### config.mk
export PLATFORM = asap7
export DESIGN_NAME = poly_sub_stream_flat
export DESIGN_NICKNAME = d
export VERILOG_FILES = /design/src/rtl/poly_arith_pkg.sv /design/src/rtl/poly_sub_stream_if.sv /design/src/rtl/mod_sub_reduce.sv /design/src/rtl/poly_sub_stream.sv /design/src/flat_wrapper.sv
export SDC_FILE = /design/constraint.sdc
export NUM_CORES = 1
export LEC_CHECK = 0
export BUFFER_PORTS_ARGS = -buffer_cell BUFx4_ASAP7_75t_R
export CELL_PAD_IN_SITES_DETAIL_PLACEMENT = 0
export CELL_PAD_IN_SITES_GLOBAL_PLACEMENT = 2
export CORE_MARGIN = 2.5
export CORE_UTILIZATION = 40
export CORNER = BC
export DETAILED_ROUTE_END_ITERATION = 12
export HOLD_SLACK_MARGIN = 3.0
export PLACE_DENSITY_LB_ADDON = 0.05
export SYNTH_ARGS = -nofsm -noshare
export SYNTH_HDL_FRONTEND = slang
export SYNTH_HIERARCHICAL = 1
export SYNTH_MINIMUM_KEEP_SIZE = 0
export SYNTH_SLANG_ARGS = --single-unit
### constraint.sdc
# times in ps, capacitances in fF
create_clock -name clk -period 500 [get_ports clk]
set_clock_uncertainty 15 [all_clocks]
set_input_delay 50 -clock clk [delete_from_list [all_inputs] [get_ports clk]]
set_output_delay 50 -clock clk [all_outputs]
set_load 1 [all_outputs]
### src/rtl/poly_arith_pkg.sv
// Purpose: shared ML-KEM coefficient arithmetic types and constants (Q = 3329).
// Latency: n/a (types, constants and one combinational helper).
// Backpressure: n/a.
package poly_arith_pkg;

    typedef logic [11:0] coeff_t;   // one coefficient, canonical range 0..Q-1
    typedef logic [12:0] diff_t;    // two's-complement difference of two coeff_t

    localparam coeff_t Q               = 12'd3329;
    localparam int     N_COEFF_DEFAULT = 256;

    // Zero-extend both operands so bit 12 of the result is the borrow/sign.
    function automatic diff_t sub_raw(input coeff_t a, input coeff_t b);
        return {1'b0, a} - {1'b0, b};
    endfunction

endpackage

### src/rtl/poly_sub_stream_if.sv
// Purpose: stream bundle for poly_sub_stream (input beat, output beat, status).
// Latency: n/a (wiring only).
// Backpressure: valid/ready on both sides; slave = subtractor, master = its driver.
// Signals: valid_i/ready_o/op1_i/op2_i (input beat), valid_o/ready_i/result_o/last_o
//          (output beat), poly_done_o and range_err_o (status).
interface poly_sub_stream_if;
    import poly_arith_pkg::*;

    logic   valid_i;
    logic   ready_o;
    coeff_t op1_i;
    coeff_t op2_i;
    logic   valid_o;
    logic   ready_i;
    coeff_t result_o;
    logic   last_o;
    logic   poly_done_o;
    logic   range_err_o;

    modport slave (
        input  valid_i, op1_i, op2_i, ready_i,
        output ready_o, valid_o, result_o, last_o, poly_done_o, range_err_o
    );

    modport master (
        output valid_i, op1_i, op2_i, ready_i,
        input  ready_o, valid_o, result_o, last_o, poly_done_o, range_err_o
    );

endinterface

### src/rtl/mod_sub_reduce.sv
// Purpose: fold a 13-bit signed difference back into 0..Q-1 with one conditional +Q.
// Latency: combinational.
// Backpressure: none (pure function).
// Ports: diff (diff_t, sign in bit 12) in, result (coeff_t) out.
module mod_sub_reduce
    import poly_arith_pkg::*;
(
    input  diff_t  diff,
    output coeff_t result
);

    // A negative difference lies in -(Q-1)..-1, so adding Q once and keeping
    // 12 bits lands it in 1..Q-1. Non-negative values are already reduced.
    always_comb begin
        result = diff[11:0];
        if (diff[12]) begin
            result = diff[11:0] + Q;
        end
    end

endmodule

### src/rtl/poly_sub_stream.sv
// Purpose: streaming (op1 - op2) mod Q per coefficient, tagging the last beat of each polynomial.
// Latency: 2 cycles accept-to-valid_o when unstalled; 1 beat/cycle throughput.
// Backpressure: 2-stage pipe with per-stage advance; ready_o drops only when both stages hold data and ready_i is low.
// Ports: clk, rst (synchronous, active low), bus (poly_sub_stream_if.slave).
// Build option: POLY_SUB_RANGE_CHECK_EN enables the sticky out-of-range flag on range_err_o.
module poly_sub_stream
    import poly_arith_pkg::*;
#(
    parameter int N_COEFF = N_COEFF_DEFAULT,     // power of two
    parameter int IDX_W   = $clog2(N_COEFF)
) (
    input  logic                clk,
    input  logic                rst,
    poly_sub_stream_if.slave    bus
);

    localparam logic [IDX_W-1:0] IDX_LAST = IDX_W'(N_COEFF - 1);

    logic             adv1;
    logic             adv2;
    logic             accept;

    logic [IDX_W-1:0] idx;

    logic             s1_valid;
    logic             s1_last;
    diff_t            s1_diff;

    logic             s2_valid;
    logic             s2_last;
    coeff_t           s2_result;
    coeff_t           reduced;

    logic             poly_done;

    // Each stage moves when its successor is empty or draining this cycle,
    // which lets a consume and a new accept share one cycle without a bubble.
    assign adv2   = !s2_valid || bus.ready_i;
    assign adv1   = !s1_valid || adv2;
    assign accept = bus.valid_i && adv1;

    // Coefficient index; wraps naturally because N_COEFF is a power of two.
    always_ff @(posedge clk) begin
        if (!rst) begin
            idx <= '0;
        end else if (accept) begin
            idx <= idx + IDX_W'(1);
        end
    end

    // Stage 1: raw difference and last-beat tag.
    always_ff @(posedge clk) begin
        if (!rst) begin
            s1_valid <= 1'b0;
            s1_last  <= 1'b0;
            s1_diff  <= '0;
        end else if (adv1) begin
            s1_valid <= bus.valid_i;
            if (bus.valid_i) begin
                s1_diff <= sub_raw(bus.op1_i, bus.op2_i);
                s1_last <= (idx == IDX_LAST);
            end
        end
    end

    mod_sub_reduce u_reduce (
        .diff   (s1_diff),
        .result (reduced)
    );

    // Stage 2: reduced result. last is qualified with valid so it never
    // lingers on an empty output slot.
    always_ff @(posedge clk) begin
        if (!rst) begin
            s2_valid  <= 1'b0;
            s2_last   <= 1'b0;
            s2_result <= '0;
        end else if (adv2) begin
            s2_valid <= s1_valid;
            s2_last  <= s1_valid && s1_last;
            if (s1_valid) begin
                s2_result <= reduced;
            end
        end
    end

    // Pulse the cycle after the last beat of a polynomial leaves.
    always_ff @(posedge clk) begin
        if (!rst) begin
            poly_done <= 1'b0;
        end else begin
            poly_done <= s2_valid && s2_last && bus.ready_i;
        end
    end

`ifdef POLY_SUB_RANGE_CHECK_EN
    logic range_err;

    // Sticky until reset; the datapath still processes the raw operands.
    always_ff @(posedge clk) begin
        if (!rst) begin
            range_err <= 1'b0;
        end else if (accept && ((bus.op1_i >= Q) || (bus.op2_i >= Q))) begin
            range_err <= 1'b1;
        end
    end

    assign bus.range_err_o = range_err;
`else
    assign bus.range_err_o = 1'b0;
`endif

    assign bus.ready_o     = adv1;
    assign bus.valid_o     = s2_valid;
    assign bus.result_o    = s2_result;
    assign bus.last_o      = s2_last;
    assign bus.poly_done_o = poly_done;

endmodule

### src/flat_wrapper.sv
// flat-port wrapper written by rule: the top's interface ports become plain ports
module poly_sub_stream_flat import poly_arith_pkg::*;
#(
    parameter int N_COEFF = N_COEFF_DEFAULT,                    
    parameter int IDX_W   = $clog2(N_COEFF)
)
  (clk, rst, bus_valid_i, bus_op1_i, bus_op2_i, bus_ready_i, bus_ready_o, bus_valid_o, bus_result_o, bus_last_o, bus_poly_done_o, bus_range_err_o);
  poly_sub_stream_if bus_i ();
  input  logic clk;
  input  logic rst;
  input wire logic [$bits(bus_i.valid_i)-1:0] bus_valid_i;
  input wire logic [$bits(bus_i.op1_i)-1:0] bus_op1_i;
  input wire logic [$bits(bus_i.op2_i)-1:0] bus_op2_i;
  input wire logic [$bits(bus_i.ready_i)-1:0] bus_ready_i;
  output wire logic [$bits(bus_i.ready_o)-1:0] bus_ready_o;
  output wire logic [$bits(bus_i.valid_o)-1:0] bus_valid_o;
  output wire logic [$bits(bus_i.result_o)-1:0] bus_result_o;
  output wire logic [$bits(bus_i.last_o)-1:0] bus_last_o;
  output wire logic [$bits(bus_i.poly_done_o)-1:0] bus_poly_done_o;
  output wire logic [$bits(bus_i.range_err_o)-1:0] bus_range_err_o;
  assign bus_i.valid_i = bus_valid_i;
  assign bus_i.op1_i = bus_op1_i;
  assign bus_i.op2_i = bus_op2_i;
  assign bus_i.ready_i = bus_ready_i;
  assign bus_ready_o = bus_i.ready_o;
  assign bus_valid_o = bus_i.valid_o;
  assign bus_result_o = bus_i.result_o;
  assign bus_last_o = bus_i.last_o;
  assign bus_poly_done_o = bus_i.poly_done_o;
  assign bus_range_err_o = bus_i.range_err_o;
  poly_sub_stream #(.N_COEFF(N_COEFF), .IDX_W(IDX_W)) u_core (.clk(clk), .rst(rst), .bus(bus_i));
endmodule
Yosys cells after proc, flatten, opt, wreduce, memory -nomap -nowiden
Cells that the tools add are included.
W data, S select, Z words.

word-level totals
  output and inout port bits = 17
  input bits = 28
  flip-flop bits (word level) = 38
  word-level logic and storage cells = 23

operators by class
  reduce and logical (&&, ||, !) cells = 10
  add/sub/neg operators = 3
  equal/unequal tests = 1
  multiplexer cells = 1

operator list
  cell                      number
  $sub A12 B12 Y13          1
  $add A12 B12 Y12 const B  1
  $mux W12                  1
  $add A8 B1 Y8 const B     1
  $eq A8 B8 Y1 const B      1
  $logic_and A1 B1 Y1       4
  $reduce_and A2 Y1         2
  $logic_not A1 Y1          2
  $logic_or A1 B1 Y1        2

Logic depth before layout (Yosys ltp)
Gate-level depths: netlist (run 1).

  word-level depth = 4
  depth in mapped cells = 9
  mapped depth without buffers = 9

Modules after synthesis
Netlist (run 1), hierarchy kept.

by module, submodules not included
  module           seq. area each (sq um)  cells each  times used  area each (sq um)
  poly_sub_stream  11.081                  277         1           34.117
  mod_sub_reduce   0.000                   27          1           3.572

Worst setup path after synthesis (run 1)
No wires, ideal clock.

  kind = input -> register
  start point = in bus_ready_i
  end point = reg u_core.idx[7]
  required time = 470.1 ps
  setup time = 14.9 ps
  arrival = 203.5 ps
  path slack = 266.5 ps
  stages = 7
  buffers on the path = 1
  path through = OR3x1 > BUFx6f > NAND2x2 > OR4x1 > OR5x1 > XOR2x2 > AND2x4

between the ends
  word-level cells in the longest chain between the ends = 3

RTL lines
  item                    line                   source
  start: declaration      flat_wrapper.sv:14     input wire logic [$bits(bus_i.ready_i)-1:0] bus_ready_i;
  $logic_or A1 B1 Y1      poly_sub_stream.sv:38  assign adv2 = !s2_valid || bus.ready_i;
  $logic_or A1 B1 Y1      poly_sub_stream.sv:39  assign adv1 = !s1_valid || adv2;
  named net bus_ready_o   flat_wrapper.sv:15     output wire logic [$bits(bus_i.ready_o)-1:0] bus_ready_o;
  $logic_and A1 B1 Y1     poly_sub_stream.sv:40  assign accept = bus.valid_i && adv1;
  end signal: assignment  poly_sub_stream.sv:47  idx <= idx + IDX_W'(1);
  end: declaration        poly_sub_stream.sv:23  logic [IDX_W-1:0] idx;

The timed path passes the listed nets, and every way through them passes these cells.
A chain may end at the register's enable or synchronous reset.

Worst setup path after layout (run 1)
  start point = reg u_core.s2_valid (netlist: u_core/bus.valid_o)
  end point = reg u_core.idx[7]

between the ends
  word-level cells in the longest chain between the ends = 4

RTL lines
  item                      line                   source
  start: declaration        poly_sub_stream.sv:29  logic s2_valid;
  start signal: assignment  poly_sub_stream.sv:79  s2_valid <= s1_valid;
  $logic_not A1 Y1          poly_sub_stream.sv:38
  $logic_or A1 B1 Y1        poly_sub_stream.sv:38
  $logic_or A1 B1 Y1        poly_sub_stream.sv:39
  $logic_and A1 B1 Y1       poly_sub_stream.sv:40

No other way between the ends.

==> results.yml, run 1 <==
status:
  status: "finished clean"
min_path:
  worstHoldPathCells: 2
  hold_start: "bus_ready_i"
  min_path_type: "primary input to flop"
  hold_path_end: "u_core/bus.poly_done_o"
cells_and_area:
  fin_nets: 370
  stdcell_count: 412
  drive_above_1_share_pct: 41.5
  post-route-util_pct: 48.2
  design_area_sq_um: 44.0
  antenna_cells: 0
  syn2layout_area_growth_pct: 16.8
synth:
  synthCells: 304
  synth_warnings: 34
  ys.flop_type: "DFFHQNx1"
  syn_area_sq_um: 37.7
  ys_ff_latch: 38
  seq_area_frac_synth_pct: 29.4
  synth_top_area_cell: "DFFHQNx1"
  netlist_top_cells_area: "DFFHQNx1 (29%), XNOR2x2 (7.2%), XOR2x2 (6.4%), NAND2x1 (6.0%), OA211x2 (5.9%)"
  avgSynthCellArea_sq_um: 0.124
  ys_async_sr_fraction_pct: 0
  synth_nets: 333
  ys_types: 38
  yosysTopAreaCellShare_pct: 29.4
critical_path:
  cp_slowest_cell: "DFFHQNx1"
  slowest_delay_ps: 49
  cp.arrival_ps: 288
  crit_type: "flop to flop"
  reg2reg_from: "u_core/bus.valid_o"
  worst-r2r-cell-count: 6
  timing.rr.end: "u_core/idx[7]"
  cp_top_family: "simple AND/OR/NAND/NOR gates"
  critPathCaptureType: "flop"
  crit_fanout: 20
  critPathLaunchType: "flop"
  cp_cell_sequence: "OR3x1, NAND2x2, OR4x1, OR5x1, XOR2x2, AND2x4"
  crit_required_ps: 519
  cp_num_buf_inv: 0
  rrSetupSlack_ps: 231
placed_design:
  routabilityCongestion: 0.518
  placed_cell_area_sq_um: 43.1
  numPlacedInstances: 404
  hpwl_um: 547
  portBuffers: 43
routing:
  final_antenna_net_count: 0
  firstDrtPassIters: 2
  routedLengthm2_um: 301
  drc_errors: 0
  drtIter0Drc: 52
  avgViaCountPerCell: 6.06
  post_drt_wl_per_cell_um: 1.62
  wl_um: 669
  routed-wl-m3_um: 279
  vias: 2496
  wl_m4_um: 44
clock_tree:
  cts_resized: 0
  clock_sinks: 38
  ctsHoldBuffers: 0
  cts_buffers: 5
  cts_setup_buffers: 0
  cts_tree: "built"
  clk_latency_ps: 39
  h-tree-depth: 2
  clk_path_buf_depth: 2
  path_clk_slew_ps: 27
  cts_root_buffer: "BUFx2"
power_and_ir_drop:
  max-vdd-ir-drop_mv: 2.45
  seq_power_share_pct: 42.5
  clkPwrFrac_pct: 26.8
  combPwrFrac_pct: 30.7
  cellLeakagePower_nw: 28.8
  p_sw_mw: 0.0848
  power.internal_mw: 0.217
  sw_frac_of_total_pct: 28.1
  fin_total_pwr_mw: 0.302
  powerDensity_nw_per_um2: 6870
sta:
  drv_slew: 0
  finalHoldViolCount: 0
  period_minus_slack_ps: 269
  setup-tns-final_ps: 0
  relSlewSlack_pct: 75.9
  fmax_ghz: 3.72
  setup_viol: 0
  rsz0062_at_grt: "no"
  fin_crit_sh_pct: 53.8
  worstMarginPinSlew_ps: 77.2
global_route:
  grt_pass1_wl_um: 1090
  grt_use_total_pct: 3.76
  grt_max_degree: 44
  gr-total-overflow: 0
  grt_pass1_vias: 2366
die:
  die_width_um: 14.7
  core_sq_um: 91.3
  fp-row-count: 35
  initial_utilization_pct: 41.3
  die_h_um: 14.7
  num_io_pins: 45
  die-area_sq_um: 216
run:
  cap_violations: 0
==> cells in the mapped netlist, types with 2 or more instances <==
cell / number
AND5x1: 3
AND3x4: 2
AO21x1: 12
BUFx2: 12
OAI22x1: 2
NAND2x1: 26
INVx1: 49
XNOR2x2: 17
MAJx2: 10
AND3x1: 18
OR3x1: 14
DFFHQNx1: 38
NOR2x1: 5
AO32x1: 2
OA21x2: 5
OA211x2: 19
OAI21x1: 5
AND2x2: 11
AO221x1: 2
XOR2x2: 15
AOI21x1: 5
OR4x1: 5
OR2x2: 5
AND4x1: 6
AOI211x1: 2
AO211x2: 2
==> how the worst max path moves through the flow <==
stage / startpoint / endpoint / cells after the start
3_5_place_dp: bus_ready_i / u_core/idx[7] / 7
3_3_place_gp: bus_ready_i / u_core/idx[7] / 7
6_report: u_core/bus.valid_o / u_core/idx[7] / 6
4_1_cts: u_core/bus.valid_o / u_core/idx[7] / 6
5_1_grt: u_core/bus.valid_o / u_core/idx[7] / 6
2_1_floorplan: bus_ready_i / u_core/idx[7] / 7
==> worst reg2reg max path, stage by stage (launching register included) <==
cell and delay, ps:
DFFHQNx1 49, OR3x1 37, NAND2x2 34, OR4x1 44, OR5x1 45, XOR2x2 29
AND2x4 13
==> layout by cell type, fill, tap and decap left out, types with 12 or more instances in the layout <==
cell and n:
XOR2x2 15, XNOR2x2 17, BUFx4 43, DFFHQNx1 38, AO21x1 12, AND3x1 18
OR3x1 14, INVx1 49, NAND2x1 26, OA211x2 19
==> area by class of cell <==
cell class,count,area (sq um)
clock buffers,7,0.831
clock inverters,1,0.0729
fillers,519,47.3
inverters,49,2.14
multi-input cells,203,23.4
flip-flops and latches,38,11.1
well taps,70,2.04
tie cells,1,0.0437
repair buffers,43,4.39
==> through the flow <==
stage | hold WS, ps | worst slack [ps]
detailed placement | 29.4 | 203
finish | 11.8 | 231
global route | 9.61 | 222
global placement | 29.3 | 205
CTS | 11.2 | 230
floorplan | 28.7 | 267
==> kinds of logic (layout without fill, tap and decap cells) <==
group / after synthesis / count (layout) / synth area share [%]
AOI/OAI and AO/OA: 61 / 61 / 19.6
buffers and inverters: 62 / 100 / 8.39
and+or+nand+nor: 98 / 98 / 24.4
other: 1 / 1 / 0.116
xor gates and xnor gates: 33 / 33 / 14.1
DFF: 38 / 38 / 29.4
adders and majority gates: 11 / 11 / 4.02
==> sequential cells by signal, indices dropped and copies added, names as in the netlist <==
signal                  cells
u_core/bus.last_o           1
u_core/bus.poly_done_o      1
u_core/bus.result_o        12
u_core/bus.valid_o          1
u_core/idx                  8
u_core/s1_diff             13
u_core/s1_last              1
u_core/s1_valid             1
==> metal layers <==
metal  up-vias  global-route usage, %  share of wire (%)
M6           0                      0                  0
M7           -                      0                  0
M5           0                   1.84                6.4
M3          78                   6.84                 42
M1        1095                      -                  -
M2        1300                   8.44                 45
M4          23                   1.29                6.6
==> power by group through the flow <==
stage | clock network [mW] | registers (mW) | logic [mW]
2_1_floorplan | 0 | 0.133 | 0.0732
3_3_place_gp | 0 | 0.133 | 0.0934
5_1_grt | 0.0853 | 0.129 | 0.0976
6_report | 0.0810 | 0.129 | 0.0926
4_1_cts | 0.0830 | 0.129 | 0.0936
3_5_place_dp | 0 | 0.133 | 0.0934
No activity file was read; power rests on OpenSTA's default activity.
==> run 2, diff against run 1 <==
--- a/config.mk
+++ b/config.mk
@@ -9,7 +9,7 @@
 export CELL_PAD_IN_SITES_DETAIL_PLACEMENT = 0
 export CELL_PAD_IN_SITES_GLOBAL_PLACEMENT = 2
 export CORE_MARGIN = 2.5
-export CORE_UTILIZATION = 40
+export CORE_UTILIZATION = 37
 export CORNER = BC
 export DETAILED_ROUTE_END_ITERATION = 12
 export HOLD_SLACK_MARGIN = 3.0
==> constraint.sdc (replaced) <==
# times in ps, capacitances in fF
create_clock -name clk -period 250 [get_ports clk]
set_clock_uncertainty 15 [all_clocks]
set_input_delay 25 -clock clk [delete_from_list [all_inputs] [get_ports clk]]
set_output_delay 25 -clock clk [all_outputs]
set_load 1 [all_outputs]
==> results.yml, run 2 (synthesis gave the netlist of run 1 again) <==
cells_and_area:
  largest_register_ffs: 13
  drive_above_1_share_pct: 42.5
  final_common_cell: "INVx1"
  fin_nets: 376
  antenna_cells: 0
  syn2layout_area_growth_pct: 17.9
  regMostFlops: "u_core/s1_diff"
  mostFrequentLayoutCells: "INVx1 (49), BUFx4 (43), DFFHQNx1 (38)"
global_route:
  grt_pass1_vias: 2337
  gr-total-overflow: 0
  grt_use_total_pct: 3.70
  grt_max_degree: 44
  grt_pass1_wl_um: 1130
sta:
  fmax_ghz: 4.50
  fin_crit_sh_pct: 88.9
  relSlewSlack_pct: 75.7
  worstMarginPinSlew_ps: 77.9
  finalHoldViolCount: 0
  setup_viol: 0
  drv_slew: 0
  period_minus_slack_ps: 222
  setup-tns-final_ps: 0
  whs_ps: 5.93
  rsz0062_at_grt: "no"
min_path:
  min_path_type: "primary input to flop"
  worstHoldPathCells: 4
  hold_path_end: "u_core/bus.last_o"
  hold_start: "bus_ready_i"
critical_path:
  rrSetupSlack_ps: 28
  cp.arrival_ps: 241
  crit_type: "flop to flop"
  critPathCaptureType: "flop"
  worst-r2r-cell-count: 6
  crit_required_ps: 269
  reg2reg_from: "u_core/bus.valid_o"
  crit_fanout: 5
  critPathLaunchType: "flop"
  timing.rr.end: "u_core/idx[7]"
  critPathLaunch: "u_core/bus.valid_o"
die:
  core_sq_um: 97.6
  die_width_um: 15.1
  initial_utilization_pct: 38.6
  die_h_um: 15.1
  fp-row-count: 36
  num_io_pins: 45
  die-area_sq_um: 228
clock_tree:
  path_clk_slew_ps: 25
  cts_buffers: 5
  cts_tree: "built"
  clk_latency_ps: 39
  h-tree-depth: 2
  cts_resized: 0
  clock_sinks: 38
  cts_root_buffer: "BUFx2"
  ctsHoldBuffers: 3
  cts_setup_buffers: 0
  clk_path_buf_depth: 2
routing:
  drtIter0Drc: 51
  final_antenna_net_count: 0
  avgViaCountPerCell: 6.01
  drc_errors: 0
  firstDrtPassIters: 4
  vias: 2524
  wl_um: 695
  post_drt_wl_per_cell_um: 1.65
power_and_ir_drop:
  powerDensity_nw_per_um2: 13200
  max-vdd-ir-drop_mv: 3.81
  fin_total_pwr_mw: 0.588
  cellLeakagePower_nw: 29.1
run:
  cap_violations: 0
placed_design:
  routabilityCongestion: 0.534
  portBuffers: 43
  hpwl_um: 569
status:
  status: "finished clean"
[run 2: how the worst max path moves through the flow]
stage                               endpoint  slack, ps  depth (start not counted)
after floorplan                u_core/idx[7]         21                          7
after global placement    u_core/s1_diff[12]         23                         10
after detailed placement  u_core/s1_diff[12]         21                         10
after CTS                 u_core/s1_diff[11]         28                          7
after global routing      u_core/s1_diff[11]         21                          7
final                          u_core/idx[7]         28                          6
[run 2: cell type report]
cell class / count / area [sq um]
fillers: 541 / 53.2
multi-input cells: 203 / 23.4
flip-flops and latches: 38 / 11.1
repair buffers: 49 / 4.87
inverters: 49 / 2.14
well taps: 72 / 2.10
clock buffers: 8 / 0.787
tie cells: 1 / 0.0437
[run 2: layer usage]
layer	vias up	routed length (um)	track usage (%)	share of wire [%]
M4	20	47	1.33	6.8
M7	-	0	0	0
M3	81	291	6.50	42
M2	1316	324	8.76	47
M1	1107	-	-	-
M5	0	32	1.53	4.6
M6	0	0	0	0
[run 2: power by group]
part | internal [mW] | total, mW | switching, mW | leakage, nW
clock | 0.0686 | 0.143 | 0.0741 | 0.576
sequential | 0.249 | 0.257 | 0.00847 | 6.17
combinational | 0.105 | 0.188 | 0.0834 | 22.3
[run 2: metrics by stage]
step | setup WS (ps) | utilization, % | instances | area, sq um
final | 27.6 | 45.5 | 420 | 44.4
after global routing | 21.0 | 45.5 | 420 | 44.4
after CTS | 27.8 | 45.5 | 420 | 44.4
after detailed placement | 21.4 | 44.5 | 409 | 43.4
after global placement | 23.4 | 44.5 | 409 | 43.4
after floorplan | 20.5 | - | 304 | 37.7
[run 2: worst max-delay path, stage by stage (launching register included)]
cell	delay (ps)
DFFHQNx1	49
OR3x1	21
NAND2x2	8
OR4x1	38
OR5x1	44
XOR2x2	29
AND2x4	13
==> run 3, diff against run 2 <==
--- a/config.mk
+++ b/config.mk
@@ -5,11 +5,12 @@
 export SDC_FILE = /design/constraint.sdc
 export NUM_CORES = 1
 export LEC_CHECK = 0
+export ABC_AREA = 1
 export BUFFER_PORTS_ARGS = -buffer_cell BUFx4_ASAP7_75t_R
 export CELL_PAD_IN_SITES_DETAIL_PLACEMENT = 0
 export CELL_PAD_IN_SITES_GLOBAL_PLACEMENT = 2
 export CORE_MARGIN = 2.5
-export CORE_UTILIZATION = 37
+export CORE_UTILIZATION = 36
 export CORNER = BC
 export DETAILED_ROUTE_END_ITERATION = 12
 export HOLD_SLACK_MARGIN = 3.0
==> results.yml, run 3 <==
cells_and_area:
  mostFrequentLayoutCells: "INVx1 (83), BUFx4 (43), NAND2x1 (43)"
  post-route-util_pct: 43.6
  ff_latch_area_sq_um: 11.1
  fin_nets: 431
  final_common_cell: "INVx1"
  largest_register_ffs: 13
  drive_above_1_share_pct: 34.2
  design_area_sq_um: 47.1
  fillCellCount: 616
  antenna_cells: 0
  regMostFlops: "u_core/s1_diff"
  syn2layout_area_growth_pct: 17.0
  multi_input_area_sq_um: 24.6
critical_path:
  crit_required_ps: 266
  critPathLaunchType: "flop"
  crit_fanout: 6
  crit_type: "flop to flop"
  critPathCaptureType: "flop"
  cp.arrival_ps: 222
sta:
  worstMarginPinSlew_ps: 67.3
  setup-tns-final_ps: 0
  whs_ps: 6.99
  fin_crit_sh_pct: 82.4
  period_minus_slack_ps: 206
  setup_viol: 0
  finalHoldViolCount: 0
  fmax_ghz: 4.86
  rsz0062_at_grt: "no"
  drv_slew: 0
  relSlewSlack_pct: 79.0
routing:
  firstDrtPassIters: 2
  avgViaCountPerCell: 5.35
  wl_um: 669
  routed-wl-m3_um: 282
  drc_errors: 0
  final_antenna_net_count: 0
  drtIter0Drc: 40
  vias: 2554
  post_drt_wl_per_cell_um: 1.40
  routedLengthm2_um: 289
  wl_m4_um: 54
synth:
  synth_warnings: 34
  avgSynthCellArea_sq_um: 0.113
  synth_top_area_cell: "DFFHQNx1"
  synth_fa_ha_area_share_pct: 0.834
  seq_area_frac_synth_pct: 27.6
  synth.most_common_cell: "INVx1"
  ys.flop_type: "DFFHQNx1"
  netlist_top_cells_area: "DFFHQNx1 (28%), NAND2x1 (9.4%), INVx1 (9.0%), XOR2x2 (7.6%), AOI21x1 (7.3%)"
  synth_compound_area_share_pct: 24.3
  syn_area_sq_um: 40.2
  ys_async_sr_fraction_pct: 0
  ys_top_cells_by_count: "INVx1 (83), NAND2x1 (43), DFFHQNx1 (38)"
  ys_types: 35
  synth_xor_area_share_pct: 11.2
  synth_comb_area_leader: "simple AND/OR/NAND/NOR gates"
  synthCells: 355
  synth-simple-area-share_pct: 24.8
  ys_ff_latch: 38
  synth_nets: 384
  yosysTopAreaCellShare_pct: 27.6
global_route:
  grt_use_total_pct: 3.57
  grt_pass1_wl_um: 1160
  grt_pass1_vias: 2505
  grt_max_degree: 32
  gr-total-overflow: 0
die:
  die_width_um: 15.6
  initial_utilization_pct: 37.2
  fp-row-count: 38
  die_h_um: 15.6
  core_sq_um: 108
  die-area_sq_um: 242
  num_io_pins: 45
placed_design:
  routabilityCongestion: 0.507
  portBuffers: 43
  placed_cell_area_sq_um: 46.2
  hpwl_um: 585
power_and_ir_drop:
  sw_frac_of_total_pct: 32.6
  cellLeakagePower_nw: 28.9
  seq_power_share_pct: 44.4
  combPwrFrac_pct: 36.6
  power.internal_mw: 0.385
  clkPwrFrac_pct: 19.0
  max-vdd-ir-drop_mv: 3.53
  p_sw_mw: 0.186
  powerDensity_nw_per_um2: 12100
clock_tree:
  cts_tree: "built"
  cts_setup_buffers: 0
  clock_sinks: 38
  h-tree-depth: 2
  clk_path_buf_depth: 2
  cts_root_buffer: "BUFx2"
  cts_buffers: 5
  clk_latency_ps: 39
  cts_resized: 0
  path_clk_slew_ps: 25
run:
  cap_violations: 0
status:
  status: "finished clean"
min_path:
  min_path_type: "primary input to flop"
run 3: cell types whose count changed in the layout (fill, tap and decap cells not counted), moves of 5 or more:
cell / previous run / this run
INVx1: 49 / 83
NOR2x1: 5 / 28
AOI21x1: 5 / 25
NAND2x1: 26 / 43
OA21x2: 5 / 20
AND3x1: 18 / 5
OAI21x1: 5 / 18
OR3x1: 14 / 1
XNOR2x2: 17 / 7
MAJx2: 10 / 1
AND4x1: 6 / 1
AO21x1: 12 / 7
OA211x2: 19 / 14
run 3: cells by family (layout without fill, tap and decap cells):
family / Yosys count / count (layout)
AND/OR/NAND/NOR: 105 / 105
buffers and inverters: 94 / 140
AO/OA/AOI/OAI: 87 / 87
XOR/XNOR: 28 / 28
other: 1 / 1
flip-flops: 38 / 38
adder cells (fa/ha/maj): 2 / 2
run 3: worst paths after layout:
kind                           start                     end  slack (ps)  depth (start not counted)
setup reg to reg  u_core/s1_diff[12]  u_core/bus.result_o[4]          44                          9
setup / recovery  u_core/s1_diff[12]  u_core/bus.result_o[4]          44                          9
hold reg to reg    u_core/bus.last_o  u_core/bus.poly_done_o          29                          2
hold / removal           bus_valid_i           u_core/idx[6]           7                          4
run 3: repair_timing:
| item | CTS | global route |
|---|---|---|
| setup endpoints to repair | 0 | 0 |
| hold endpoints to repair | 9 | 0 |
| hold buffers | 5 | 0 |
run 3: metrics by stage:
| step | setup WS (ps) | total power [mW] | std cells |
|---|---|---|---|
| 2_1_floorplan | 54.6 | 0.431 | 355 |
| 3_3_place_gp | 43.5 | 0.472 | 466 |
| 3_5_place_dp | 41.5 | 0.472 | 466 |
| 4_1_cts | 42.5 | 0.578 | 477 |
| 5_1_grt | 33.7 | 0.594 | 477 |
| 6_report | 44.1 | 0.571 | 477 |
run 3: area by class of cell:
class,instances,share of cell area [%]
Multi-Input combinational cell,222,52.2
Sequential cell,38,23.5
Timing Repair Buffer,50,10.6
Inverter,84,7.84
Tap cell,76,4.71
Clock buffer,6,1.02
Tie cell,1,0.0929
run 3: metal layers:
layer	up-vias	track usage (%)	part of all wire (%)
M7	-	0	0
M6	0	0	0
M5	0	1.83	6.3
M4	22	1.91	8.1
M3	67	6.18	42
M2	1284	7.67	43
M1	1181	-	-
run 3: worst max-delay path, cell delays in order (launching register included):
cell	delay, ps
DFFHQNx1	42
INVx1	23
NAND2x2	20
NOR2x2	13
NAND2x1	14
NOR2x1	10
XOR2x2	24
INVx1	6
NAND2x1	8
OA211x2	20
run 3: power by group through the flow:
stage | sequential, mW | combinational, mW | clock, mW
final | 0.253 | 0.209 | 0.109
after detailed placement | 0.262 | 0.210 | 0
after global placement | 0.262 | 0.210 | 0
after floorplan | 0.262 | 0.170 | 0
after global routing | 0.254 | 0.222 | 0.119
after CTS | 0.253 | 0.212 | 0.113
